File: src/rtl/rank_read_return_collector.sv
// rtl/rank_read_return_collector.sv - matches DDR4 read beats to issued tags and returns assembled lines.
// Optional RDRET_STATS_EN adds saturating linesReturned/beatsDropped counters.
module rank_read_return_collector #(
    parameter int MEM_DATAWIDTH = 64,
    parameter int BURST_LENGTH  = 8,
    parameter int TAGWIDTH      = 4,
    parameter int TAG_DEPTH     = 8,
    parameter int TIMEOUT       = 64
) (
    input  logic                                  clk,
    input  logic                                  rst_n,
    input  logic                                  rdIssueValid,
    input  logic [TAGWIDTH-1:0]                   rdIssueTag,
    output logic                                  rdIssueReady,
    input  logic                                  rankDQRdValid,
    input  logic [MEM_DATAWIDTH-1:0]              rankRdData,
    output logic                                  lineValid,
    output logic [MEM_DATAWIDTH*BURST_LENGTH-1:0] lineData,
    output logic [TAGWIDTH-1:0]                   lineTag,
    input  logic                                  lineReady,
    output logic [$clog2(TAG_DEPTH):0]            outstanding,
    output logic                                  errOrphan,
    output logic                                  errOverrun,
`ifdef RDRET_STATS_EN
    output logic [31:0]                           linesReturned,
    output logic [15:0]                           beatsDropped,
`endif
    output logic                                  errTimeout
);

    localparam int PW   = $clog2(TAG_DEPTH);
    localparam int CW   = PW + 1;
    localparam int BCW  = $clog2(BURST_LENGTH);
    localparam int AGEW = $clog2(TIMEOUT);
    localparam logic [CW-1:0]   FULL_CNT  = CW'(TAG_DEPTH);
    localparam logic [BCW-1:0]  LAST_BEAT = BCW'(BURST_LENGTH - 1);
    localparam logic [AGEW-1:0] AGE_MAX   = AGEW'(TIMEOUT - 1);

    typedef enum logic [1:0] {S_IDLE, S_COLLECT, S_HOLD} state_t;

    state_t              state_q, state_d;
    logic [PW-1:0]       wr_ptr_q, rd_ptr_q;
    logic [CW-1:0]       count_q, count_d;
    logic                ready_q;
    logic [BCW-1:0]      beat_cnt_q, beat_cnt_d;
    logic [AGEW-1:0]     age_q, age_d;
    logic [TAGWIDTH-1:0] tag_q, tag_d;
    logic                orphan_q, orphan_d;
    logic                overrun_q, overrun_d;
    logic                timeout_q, timeout_d;
    logic [TAGWIDTH-1:0] tag_mem [TAG_DEPTH];
    logic [MEM_DATAWIDTH*BURST_LENGTH-1:0] line_q;

    logic q_empty, push, pop, store, handshake, drop;

    assign q_empty = (count_q == '0);
    assign push    = rdIssueValid && ready_q;

    always_comb begin
        state_d    = state_q;
        beat_cnt_d = beat_cnt_q;
        age_d      = age_q;
        tag_d      = tag_q;
        orphan_d   = orphan_q;
        overrun_d  = overrun_q;
        timeout_d  = timeout_q;
        pop        = 1'b0;
        store      = 1'b0;
        handshake  = 1'b0;
        drop       = 1'b0;
        case (state_q)
            S_IDLE: begin
                if (rankDQRdValid) begin
                    if (!q_empty) begin
                        store      = 1'b1;
                        beat_cnt_d = BCW'(1);
                        state_d    = S_COLLECT;
                    end else begin
                        orphan_d = 1'b1;
                        drop     = 1'b1;
                    end
                end else if (!q_empty) begin
                    // Head tag never saw its first beat: retire it so later tags can proceed.
                    if (age_q == AGE_MAX) begin
                        timeout_d = 1'b1;
                        pop       = 1'b1;
                    end else begin
                        age_d = age_q + AGEW'(1);
                    end
                end
            end
            S_COLLECT: begin
                if (rankDQRdValid) begin
                    store      = 1'b1;
                    beat_cnt_d = beat_cnt_q + BCW'(1);
                    if (beat_cnt_q == LAST_BEAT) begin
                        pop     = 1'b1;
                        tag_d   = tag_mem[rd_ptr_q];
                        state_d = S_HOLD;
                    end
                end
            end
            S_HOLD: begin
                if (rankDQRdValid) begin
                    overrun_d = 1'b1;
                    drop      = 1'b1;
                end
                if (lineReady) begin
                    handshake = 1'b1;
                    state_d   = S_IDLE;
                end
            end
            default: state_d = S_IDLE;
        endcase
        if (pop || q_empty) begin
            age_d = '0;
        end
    end

    always_comb begin
        count_d = count_q;
        case ({push, pop})
            2'b10:   count_d = count_q + CW'(1);
            2'b01:   count_d = count_q - CW'(1);
            default: count_d = count_q;
        endcase
    end

    always_ff @(posedge clk or negedge rst_n) begin
        if (!rst_n) begin
            state_q    <= S_IDLE;
            wr_ptr_q   <= '0;
            rd_ptr_q   <= '0;
            count_q    <= '0;
            ready_q    <= 1'b1;
            beat_cnt_q <= '0;
            age_q      <= '0;
            tag_q      <= '0;
            orphan_q   <= 1'b0;
            overrun_q  <= 1'b0;
            timeout_q  <= 1'b0;
        end else begin
            state_q    <= state_d;
            count_q    <= count_d;
            ready_q    <= (count_d != FULL_CNT);
            beat_cnt_q <= beat_cnt_d;
            age_q      <= age_d;
            tag_q      <= tag_d;
            orphan_q   <= orphan_d;
            overrun_q  <= overrun_d;
            timeout_q  <= timeout_d;
            if (push) begin
                wr_ptr_q <= wr_ptr_q + PW'(1);
            end
            if (pop) begin
                rd_ptr_q <= rd_ptr_q + PW'(1);
            end
        end
    end

    // Storage arrays carry no reset; their contents are qualified by pointers/state.
    always_ff @(posedge clk) begin
        if (push) begin
            tag_mem[wr_ptr_q] <= rdIssueTag;
        end
        for (int k = 0; k < BURST_LENGTH; k++) begin
            if (store && (beat_cnt_q == BCW'(k))) begin
                line_q[k*MEM_DATAWIDTH +: MEM_DATAWIDTH] <= rankRdData;
            end
        end
    end

`ifdef RDRET_STATS_EN
    logic [31:0] lines_q;
    logic [15:0] drops_q;

    always_ff @(posedge clk or negedge rst_n) begin
        if (!rst_n) begin
            lines_q <= '0;
            drops_q <= '0;
        end else begin
            if (handshake && (lines_q != '1)) begin
                lines_q <= lines_q + 32'd1;
            end
            if (drop && (drops_q != '1)) begin
                drops_q <= drops_q + 16'd1;
            end
        end
    end

    assign linesReturned = lines_q;
    assign beatsDropped  = drops_q;
`endif

    assign rdIssueReady = ready_q;
    assign lineValid    = (state_q == S_HOLD);
    assign lineData     = line_q;
    assign lineTag      = tag_q;
    assign outstanding  = count_q;
    assign errOrphan    = orphan_q;
    assign errOverrun   = overrun_q;
    assign errTimeout   = timeout_q;

endmodule

File: config.mk
export PLATFORM = ihp-sg13g2
export DESIGN_NAME = rank_read_return_collector
export DESIGN_NICKNAME = d
export VERILOG_FILES = /design/src/rtl/rank_read_return_collector.sv
export SDC_FILE = /design/constraint.sdc
export NUM_CORES = 1
export LEC_CHECK = 0
export ABC_AREA = 1
export CORE_ASPECT_RATIO = 0.5
export CORE_MARGIN = 20
export CORE_UTILIZATION = 55
export CTS_BUF_LIST = sg13g2_buf_16
export CTS_CLUSTER_SIZE = 5
export DETAILED_ROUTE_END_ITERATION = 12
export DONT_BUFFER_PORTS = 1
export HOLD_SLACK_MARGIN = 0.1
export PLACE_DENSITY = 0.74
export SYNTH_ARGS = -nofsm -noshare
export SYNTH_HDL_FRONTEND = slang
export SYNTH_SLANG_ARGS = --single-unit
File: constraint.sdc
create_clock -name clk -period 1.88 [get_ports clk]
set_input_delay 0.282 -clock clk [delete_from_list [all_inputs] [get_ports clk]]
set_output_delay 0.282 -clock clk [all_outputs]
set_load 0.02 [all_outputs]
==> impl_metrics.toml, run 1 <==
[detailed_routing]
wl_per_cell_um = 34.8
first_pass_iters = 5
wl_um = 99600
drc = 0
vias = 17500
antenna_left = 0
vias_per_cell = 6.11
drtIter0Drc = 1335

[logic_synthesis]
syn_area_per_cell_um2 = 20.2
synth_seq_cells = 573
ys_seq_area_share_pct = 67.6
synth_area_um2 = 41500
synth_cell_types = 29
synth_warnings = 1
synthesis.instances = 2054

[power_and_ir_drop]
power_mw = 53.4
power_leakage_nw = 1740
ir_worst_vdd_uv = 25700
powerDensity_nw_per_um2 = 1010

[finish]
finalNetCount = 2922
final_common_cell = "dfrbpq_1"
layoutNonFillerInstCount = 2861
area_growth_pct = 27.5
fin_area_um2 = 52900
final_core_util_pct = 72.1
layout-drive-gt1-share_pct = 8.77
final_cell_mix = "573 x dfrbpq_1, 571 x nand2_1, 547 x o21ai_1, 544 x tiehi, 177 x buf_16"
fillers = 2983
diodes = 0

[floorplan]
die_area_um2 = 100000
tap_cells = 0
die_h_um = 234
fp-row-count = 50
core_um2 = 73400
die_x_um = 429
initial_core_util_pct = 56.6
io_pins = 598

[sta]
timing.final.crit_period_ns = 1.75
holdWs_ns = 0.167
setup_violations = 0
fmax_mhz = 573
skew_ns = 0.0127
setup_slack_ns = 0.135
fin_crit_sh_pct = 92.8
setup_tns_ns = 0
rsz0062_at_grt = "false"
drv_fanout = 1
hold_viol_final = 0
slew_viol_final = 0
slew_headroom_pct = 82.8
worst_pin_slew_ns = 0.430

[worst_setup_path]
slowest_delay_ns = 0.24
startpoint_type = "flip-flop"
worst_ep_required_time_ns = 2.12
cp.arrival_ns = 1.98
crit_slowest_cell = "dfrbpq_1"
endpoint_kind = "flip-flop"
path_class = "flip-flop to flip-flop"
crit_fanout = 8
crit_chain = "nand2_2 -> nor2_2 -> nor2_2 -> a221oi_1 -> nand2_2 -> nand2b_2 -> nand3_1 -> buf_4 -> buf_1 -> buf_1 -> o21ai_1"

[grt]
grt.total_usage_pct = 12.3
overflow = 0
grt_start_max_net_pins = 30
antenna_found_initial = 0
grt_pass1_vias = 16200
grt_use_metal3_pct = 15.2
use_metal2_pct = 35.3
grtUsagemetal4_pct = 0.928
grt_pass1_wl_um = 139000
top_usage_layer = "Metal2"

[cts]
cts_max_path_buffers = 4
cts_buffers = 164
cts_tree = "done"
cts-root-buf = "buf_16"
clkLatencyLatePin_ns = 0.38
cts.sinks = 573
cts.clk_slew.worst_paths_ns = 0.02
htree_num_levels = 5

[flow_run]
max_cap_viol_count = 0

[placed_design]
port-buffer-count = 0
gp_congestion = 0.535
place_ws_ns = 0.0481
placed_area_um2 = 44700
dp_hpwl_um = 74300
dp.cells = 2672

[run_status]
run_status = "finished, violations left"
violations = "max-fanout violations"

[hold_path]
min_path_type = "primary input to flip-flop"
-- worst paths after layout --
| path | start | to | slack (ns) | depth (start not counted) |
|---|---|---|---|---|
| min in group asynchronous | rst_n | lineTag[2] | 0.58 | 2 |
| min | rankRdData[13] | lineData[13] | 0.17 | 2 |
| max reg2reg | beat_cnt_q[0] | lineData[372] | 0.13 | 11 |
| max | beat_cnt_q[0] | lineData[372] | 0.13 | 11 |
| min reg2reg | tag_mem[4][1] | tag_mem[4][1] | 0.29 | 2 |
| max in group asynchronous | rst_n | state_q[1] | 0.65 | 4 |
-- cell usage after synthesis, drive strengths merged --
cell / n / share of area [%]
nand2: 576 / 10
dfrbpq: 573 / 68
o21ai: 547 / 12
buf: 129 / 6.0
inv: 104 / 1.4
nand3: 33 / 0.72
nor2: 30 / 0.57
a21oi: 18 / 0.39
nand2b: 16 / 0.36
xnor2: 8 / 0.28
nor3: 6 / 0.18
a221oi: 4 / 0.14
a22oi: 2 / 0.052
nand4: 2 / 0.052
a21o: 1 / 0.031
and2: 1 / 0.022
mux2: 1 / 0.044
nor2b: 1 / 0.022
nor4: 1 / 0.026
tiehi: 1 / 0.017
-- report_power, final --
group / switching [mW] / internal [mW] / total (mW)
sequential: 5.86 / 23.8 / 29.7
combinational: 3.23 / 1.93 / 5.16
clock: 4.93 / 13.7 / 18.6
total: 14.0 / 39.4 / 53.4
-- repair_timing --
item	in CTS	in global routing
endpoints found under the hold margin	34	0
gates resized for setup	0	6
setup buffers	0	1
hold buffers	5	0
setup endpoints to repair	0	73
-- flip-flops by register name, indices dropped and copies added, names as in the netlist --
register / flops
state_q: 2
outstanding: 4
rd_ptr_q: 3
lineTag: 4
lineData: 512
errTimeout: 1
beat_cnt_q: 3
tag_mem: 32
wr_ptr_q: 3
errOverrun: 1
age_q: 6
rdIssueReady: 1
errOrphan: 1
-- worst max-delay path, delay by kind of cell (launching register included) --
family / cells / cell delay, ns
buffers and inverters: 3 / 0.51
AO/OA/AOI/OAI: 2 / 0.29
AND/OR/NAND/NOR: 6 / 0.56
flip-flops: 1 / 0.24
-- cell type report --
class,instances,area (um2),share of cell area (%)
flip-flops and latches,573,28100,53.1
inverters,104,570,1.08
multi-input cells,1247,10400,19.6
clock buffers,177,8030,15.2
tie cells,544,3950,7.46
repair buffers,215,1930,3.64
clock inverters,1,7.26,0.0137
-- layer usage --
layer   share of wire, %  wire length (um)  up-vias
Metal5             0.022                22        -
Metal4               6.3              6310        5
Metal3                34             34100      638
Metal2                59             59200     8506
Metal1                 -                 -     8324
-- logic make-up (layout without fill, tap and decap cells) --
logic type | count (synthesis) | count (layout) | synth area share (%)
AOI/OAI and AO/OA | 572 | 572 | 12.6
DFF | 573 | 573 | 67.6
muxes | 1 | 1 | 0.0437
and+or+nand+nor | 666 | 666 | 12.1
other | 1 | 544 | 0.0175
buffers and inverters | 233 | 497 | 7.40
xor gates and xnor gates | 8 | 8 | 0.280
Power figures use the tool's default switching activity.
==> run 2: changes to the inputs <==
--- a/config.mk
+++ b/config.mk
@@ -14,7 +14,7 @@
 export DETAILED_ROUTE_END_ITERATION = 12
 export DONT_BUFFER_PORTS = 1
 export HOLD_SLACK_MARGIN = 0.1
-export PLACE_DENSITY = 0.74
+export PLACE_DENSITY = 0.75
 export SYNTH_ARGS = -nofsm -noshare
 export SYNTH_HDL_FRONTEND = slang
 export SYNTH_SLANG_ARGS = --single-unit
==> run 2 against run 1 <==
  * The run still ends with max-fanout violations unresolved
  * Flip-flop and latch count is the same
  * Register-to-register slack lost 0.06 ns
  * Clock skew shrank 0.00084 ns
  * Critical path type unchanged
==> impl_metrics.toml, run 2 (same netlist as run 1, synthesis figures left out) <==
[sta]
fmax_mhz = 555
skew_ns = 0.0118
drv_fanout = 1
slew_viol_final = 0
fin_crit_sh_pct = 95.8
setup_tns_ns = 0
slew_headroom_pct = 81.8
worst_pin_slew_ns = 0.457
timing.final.crit_period_ns = 1.80
rsz0062_at_grt = "true"
setup_slack_ns = 0.0797
hold_viol_final = 0
setup_violations = 0

[cts]
cts.clk_slew.worst_paths_ns = 0.02
cts_buffers = 164
cts_max_path_buffers = 4
htree_num_levels = 5
cts-root-buf = "buf_16"
cts_tree = "done"
cts.sinks = 573
clkLatencyLatePin_ns = 0.38

[detailed_routing]
wl_metal3_um = 33900
drtIter0Drc = 1339
wl_metal2_um = 58400
vias = 17600
vias_per_cell = 6.10
wl_per_cell_um = 34.7
drc = 0
dr_wl_metal4_um = 7530
wl_um = 99900
antenna_left = 0
first_pass_iters = 5

[worst_setup_path]
r2r_slack_ns = 0.08
cp.arrival_ns = 2.04
worst_ep_required_time_ns = 2.12
path_class = "flip-flop to flip-flop"
crit_chain = "inv_2 -> nor2_2 -> nor2_2 -> a221oi_1 -> nand2_2 -> nand2b_2 -> buf_2 -> nand3_1 -> buf_4 -> buf_8 -> buf_2 -> buf_1 -> o21ai_1"
rr_worst_depth = 13
slowest_delay_ns = 0.22
crit_slowest_cell = "dfrbpq_1"
endpoint_kind = "flip-flop"
crit_fanout = 8
startpoint_type = "flip-flop"

[power_and_ir_drop]
power_frac_seq_pct = 55.5
ir_worst_vdd_uv = 22100
switching_share_pct = 26.2
p_switching_mw = 14.0
comb_power_share_pct = 9.8
clkPwrFrac_pct = 34.7
cellInternalPower_mw = 39.4
powerDensity_nw_per_um2 = 1010
power_leakage_nw = 1740

[floorplan]
io_pins = 598
tap_cells = 0
initial_core_util_pct = 56.6
die_x_um = 429
die_area_um2 = 100000
fp-row-count = 50
core_um2 = 73400
die_h_um = 234

[grt]
overflow = 0
grt_use_metal3_pct = 15.3
top_usage_layer = "Metal2"
antenna_found_initial = 0
grt_pass1_vias = 16400
use_metal2_pct = 35.4
grt.total_usage_pct = 12.3
grt_pass1_wl_um = 140000
grtUsagemetal4_pct = 1.11
grt_start_max_net_pins = 30

[run_status]
violations = "max-fanout violations"
run_status = "finished, violations left"

[placed_design]
port-buffer-count = 0
dp_hpwl_um = 75100
place_ws_ns = 0.0590
dp.cells = 2690
gp_congestion = 0.530

[finish]
layoutNonFillerInstCount = 2881
diodes = 0
fillers = 2941
largest_reg_flops = 512
layout-drive-gt1-share_pct = 8.61
final_core_util_pct = 72.3
multi_input_area_um2 = 10400
area_growth_pct = 27.7
final_common_cell = "dfrbpq_1"
finalNetCount = 2942
regArea_um2 = 28100
final_cell_mix = "573 x dfrbpq_1, 571 x nand2_1, 547 x o21ai_1, 544 x tiehi, 177 x buf_16"

[hold_path]
min_path_type = "primary input to flip-flop"
hold_path_depth = 2

[flow_run]
max_cap_viol_count = 0
run 2: cell count changes in the layout (fill, tap and decap cells not counted):
cell   previous run  this run
buf_8            10         9
buf_1           153       176
buf_4            13        11
run 2: layer usage:
layer	share of wire (%)	vias to the layer above
Metal1	-	8347
Metal2	58	8436
Metal3	34	782
Metal4	7.5	8
Metal5	0.030	-
run 2: critical path: cells and delay by family (launching register included):
family,cells,cell delay (ns)
buffers and inverters,6,0.67
AOI/OAI and AO/OA,2,0.28
DFF,1,0.22
and+or+nand+nor,5,0.50
run 2: power by group through the flow:
stage                     logic, mW  clock network [mW]  registers [mW]
after global placement         4.61                   0            29.8
final                          5.23                18.6            29.7
after global routing           5.97                19.1            30.1
after floorplan                4.29                   0            27.8
after CTS                      5.11                18.6            29.8
after detailed placement       4.95                   0            29.9
run 2: through the flow:
stage,cell area (um2),power (mW),hold WS [ns]
final,53000,53.4,0.171
after floorplan,45500,32.1,0.266
after detailed placement,44800,34.8,0.280
after CTS,52900,53.5,0.126
after global routing,53000,55.2,0.142
after global placement,44800,34.4,0.277
run 2: cell type report:
type	count	share of cell area, %
Clock inverter	1	0.0137
Tie cell	544	7.45
Sequential cell	573	52.9
Inverter	104	1.07
Timing Repair Buffer	235	3.85
Clock buffer	177	15.1
Multi-Input combinational cell	1247	19.5
run 2: final timing paths:
kind                                start        endpoint
max in group asynchronous           rst_n  outstanding[1]
hold reg to reg             tag_mem[4][1]   tag_mem[4][1]
setup / recovery            beat_cnt_q[2]   lineData[350]
setup reg to reg            beat_cnt_q[2]   lineData[350]
hold / removal             rankRdData[62]   lineData[382]
min in group asynchronous           rst_n      errOverrun
run 2: what timing repair did:
item                                   CTS  global route
hold buffers                             5             0
setup buffers                            0             3
gates resized for setup                  0            11
setup endpoints to repair                0           115
endpoints found under the hold margin   35             0
==> run 3: changes to the inputs <==
--- a/config.mk
+++ b/config.mk
@@ -9,7 +9,7 @@
 export CORE_ASPECT_RATIO = 0.5
 export CORE_MARGIN = 20
 export CORE_UTILIZATION = 55
-export CTS_BUF_LIST = sg13g2_buf_16
+export CTS_BUF_LIST = sg13g2_buf_4
 export CTS_CLUSTER_SIZE = 5
 export DETAILED_ROUTE_END_ITERATION = 12
 export DONT_BUFFER_PORTS = 1
==> run 3 against run 2 <==
  * The run still ends with max-fanout violations unresolved
  * Critical endpoint is now lineData[81]
  * Sequential share of layout area is 4.8 points higher
  * Via count decreased by 0.13%
  * Register-to-register slack better by 0.04 ns
  * Global-route usage fell by 0.25 points
  * Utilization down 6.0 points
  * Largest cell class unchanged
  * Worst setup slack gained 0.044 ns
  * Flip-flop and latch count unchanged
  * Worst hold slack better by 0.085 ns
  * Non-clock buffer count up 67
  * Final area fell by 8.2%
  * Routed wire length shrank 2.2%
==> impl_metrics.toml, run 3 (same netlist as run 1, synthesis figures left out) <==
[floorplan]
io_pins = 598
core_um2 = 73400
die_h_um = 234
fp-row-count = 50
die_area_um2 = 100000
initial_core_util_pct = 56.6
tap_cells = 0
die_x_um = 429

[power_and_ir_drop]
powerDensity_nw_per_um2 = 849
power_leakage_nw = 1830
power_frac_seq_pct = 71.6
power_mw = 41.3
clkPwrFrac_pct = 15.8
switching_share_pct = 29.3
p_switching_mw = 12.1
ir_worst_vdd_uv = 15600
comb_power_share_pct = 12.7
cellInternalPower_mw = 29.2

[grt]
grt_pass1_wl_um = 138000
antenna_found_initial = 0
grt.total_usage_pct = 12.1
grt_start_max_net_pins = 30
overflow = 0
grt_pass1_vias = 16500

[worst_setup_path]
worst_ep_required_time_ns = 2.27
crit_fanout = 8
endpoint_kind = "flip-flop"
path_class = "flip-flop to flip-flop"
startpoint_type = "flip-flop"
cp.arrival_ns = 2.14

[finish]
largest_reg_flops = 512
final_cell_mix = "572 x dfrbpq_1, 571 x nand2_1, 547 x o21ai_1, 544 x tiehi, 188 x buf_4"
diodes = 0
layoutNonFillerInstCount = 2948
area_growth_pct = 17.2
final_common_cell = "dfrbpq_1"
layout-drive-gt1-share_pct = 8.34
finalNetCount = 3009
fin_area_um2 = 48700

[detailed_routing]
wl_per_cell_um = 33.1
vias = 17600
wl_um = 97700
vias_per_cell = 5.95
antenna_left = 0
drtIter0Drc = 1394
drc = 0
first_pass_iters = 6

[placed_design]
gp_congestion = 0.530
dp_hpwl_um = 75100
placed_area_um2 = 44800
dp.cells = 2690
port-buffer-count = 0

[cts]
cts_max_path_buffers = 4
cts-root-buf = "buf_4"
cts.clk_slew.worst_paths_ns = 0.04
cts_buffers = 164
cts.sinks = 573
clkLatencyLatePin_ns = 0.54
cts_tree = "done"
htree_num_levels = 5

[sta]
fin_crit_sh_pct = 93.4
rsz0062_at_grt = "false"
slew_headroom_pct = 82.4
timing.final.crit_period_ns = 1.76
hold_viol_final = 0
fmax_mhz = 570
drv_fanout = 1
slew_viol_final = 0
setup_tns_ns = 0
worst_pin_slew_ns = 0.441
skew_ns = 0.0279
holdWs_ns = 0.257
setup_violations = 0

[run_status]
run_status = "finished, violations left"
violations = "max-fanout violations"

[flow_run]
max_cap_viol_count = 0

[hold_path]
min_path_type = "primary input to flip-flop"
[run 3: cell count changes in the layout (fill, tap and decap cells not counted), sizes merged]
cell         change
dlygate4sd3     +67
[run 3: through the flow]
step                utilization [%]  setup slack [ns]
floorplan                         -             0.516
CTS                            66.2            0.0535
global route                   66.3            0.0149
global placement               61.0             0.192
detailed placement             61.1            0.0590
finish                         66.3             0.124
[run 3: per-layer routing]
layer   track usage (%)  up-vias  wire length [um]
Metal1                -     8455                 -
Metal2             34.3     8396             56700
Metal3             15.1      692             33800
Metal4             1.22        7              7180
Metal5                0        -                35
[run 3: path summary, 6_finish.rpt]
path	startpoint	endpoint	cells after the start	slack [ns]
min reg2reg	tag_mem[0][1]	tag_mem[0][1]	2	0.29
max in group asynchronous	rst_n	outstanding[3]	4	0.85
max	beat_cnt_q[2]	lineData[81]	13	0.12
min in group asynchronous	rst_n	errOverrun	2	0.47
max reg2reg	beat_cnt_q[2]	lineData[81]	13	0.12
min	rdIssueTag[3]	tag_mem[5][3]	3	0.26
[run 3: power by group through the flow]
stage          registers, mW  clock network, mW  logic, mW
2_1_floorplan           27.8                  0       4.29
3_3_place_gp            29.8                  0       4.61
3_5_place_dp            29.9                  0       4.95
4_1_cts                 29.7               6.51       5.10
5_1_grt                 30.0               7.07       5.98
6_report                29.5               6.52       5.23
[run 3: critical path, stage by stage (launching register included)]
cell      delay [ns]
dfrbpq_1        0.22
inv_2           0.08
nor2_2          0.11
nor2_2          0.06
a221oi_1        0.15
nand2_2         0.10
nand2b_2        0.09
buf_2           0.12
nand3_1         0.09
buf_4           0.10
buf_8           0.08
buf_1           0.13
buf_1           0.17
o21ai_1         0.13
[run 3: timing repair]
action,CTS,global route
gates resized for setup,0,9
endpoints found under the hold margin,564,0
setup buffers,0,3
hold buffers,72,0
endpoints found under the setup margin,0,104
[run 3: cell type report]
cell class / count / area (um2)
clock inverter: 1 / 7.26
multi-input combinational: 1247 / 10400
sequential: 573 / 28100
fill: 3415 / 24700
inverter: 104 / 570
timing repair buffer: 302 / 3130
clock buffer: 177 / 2570
tie: 544 / 3950
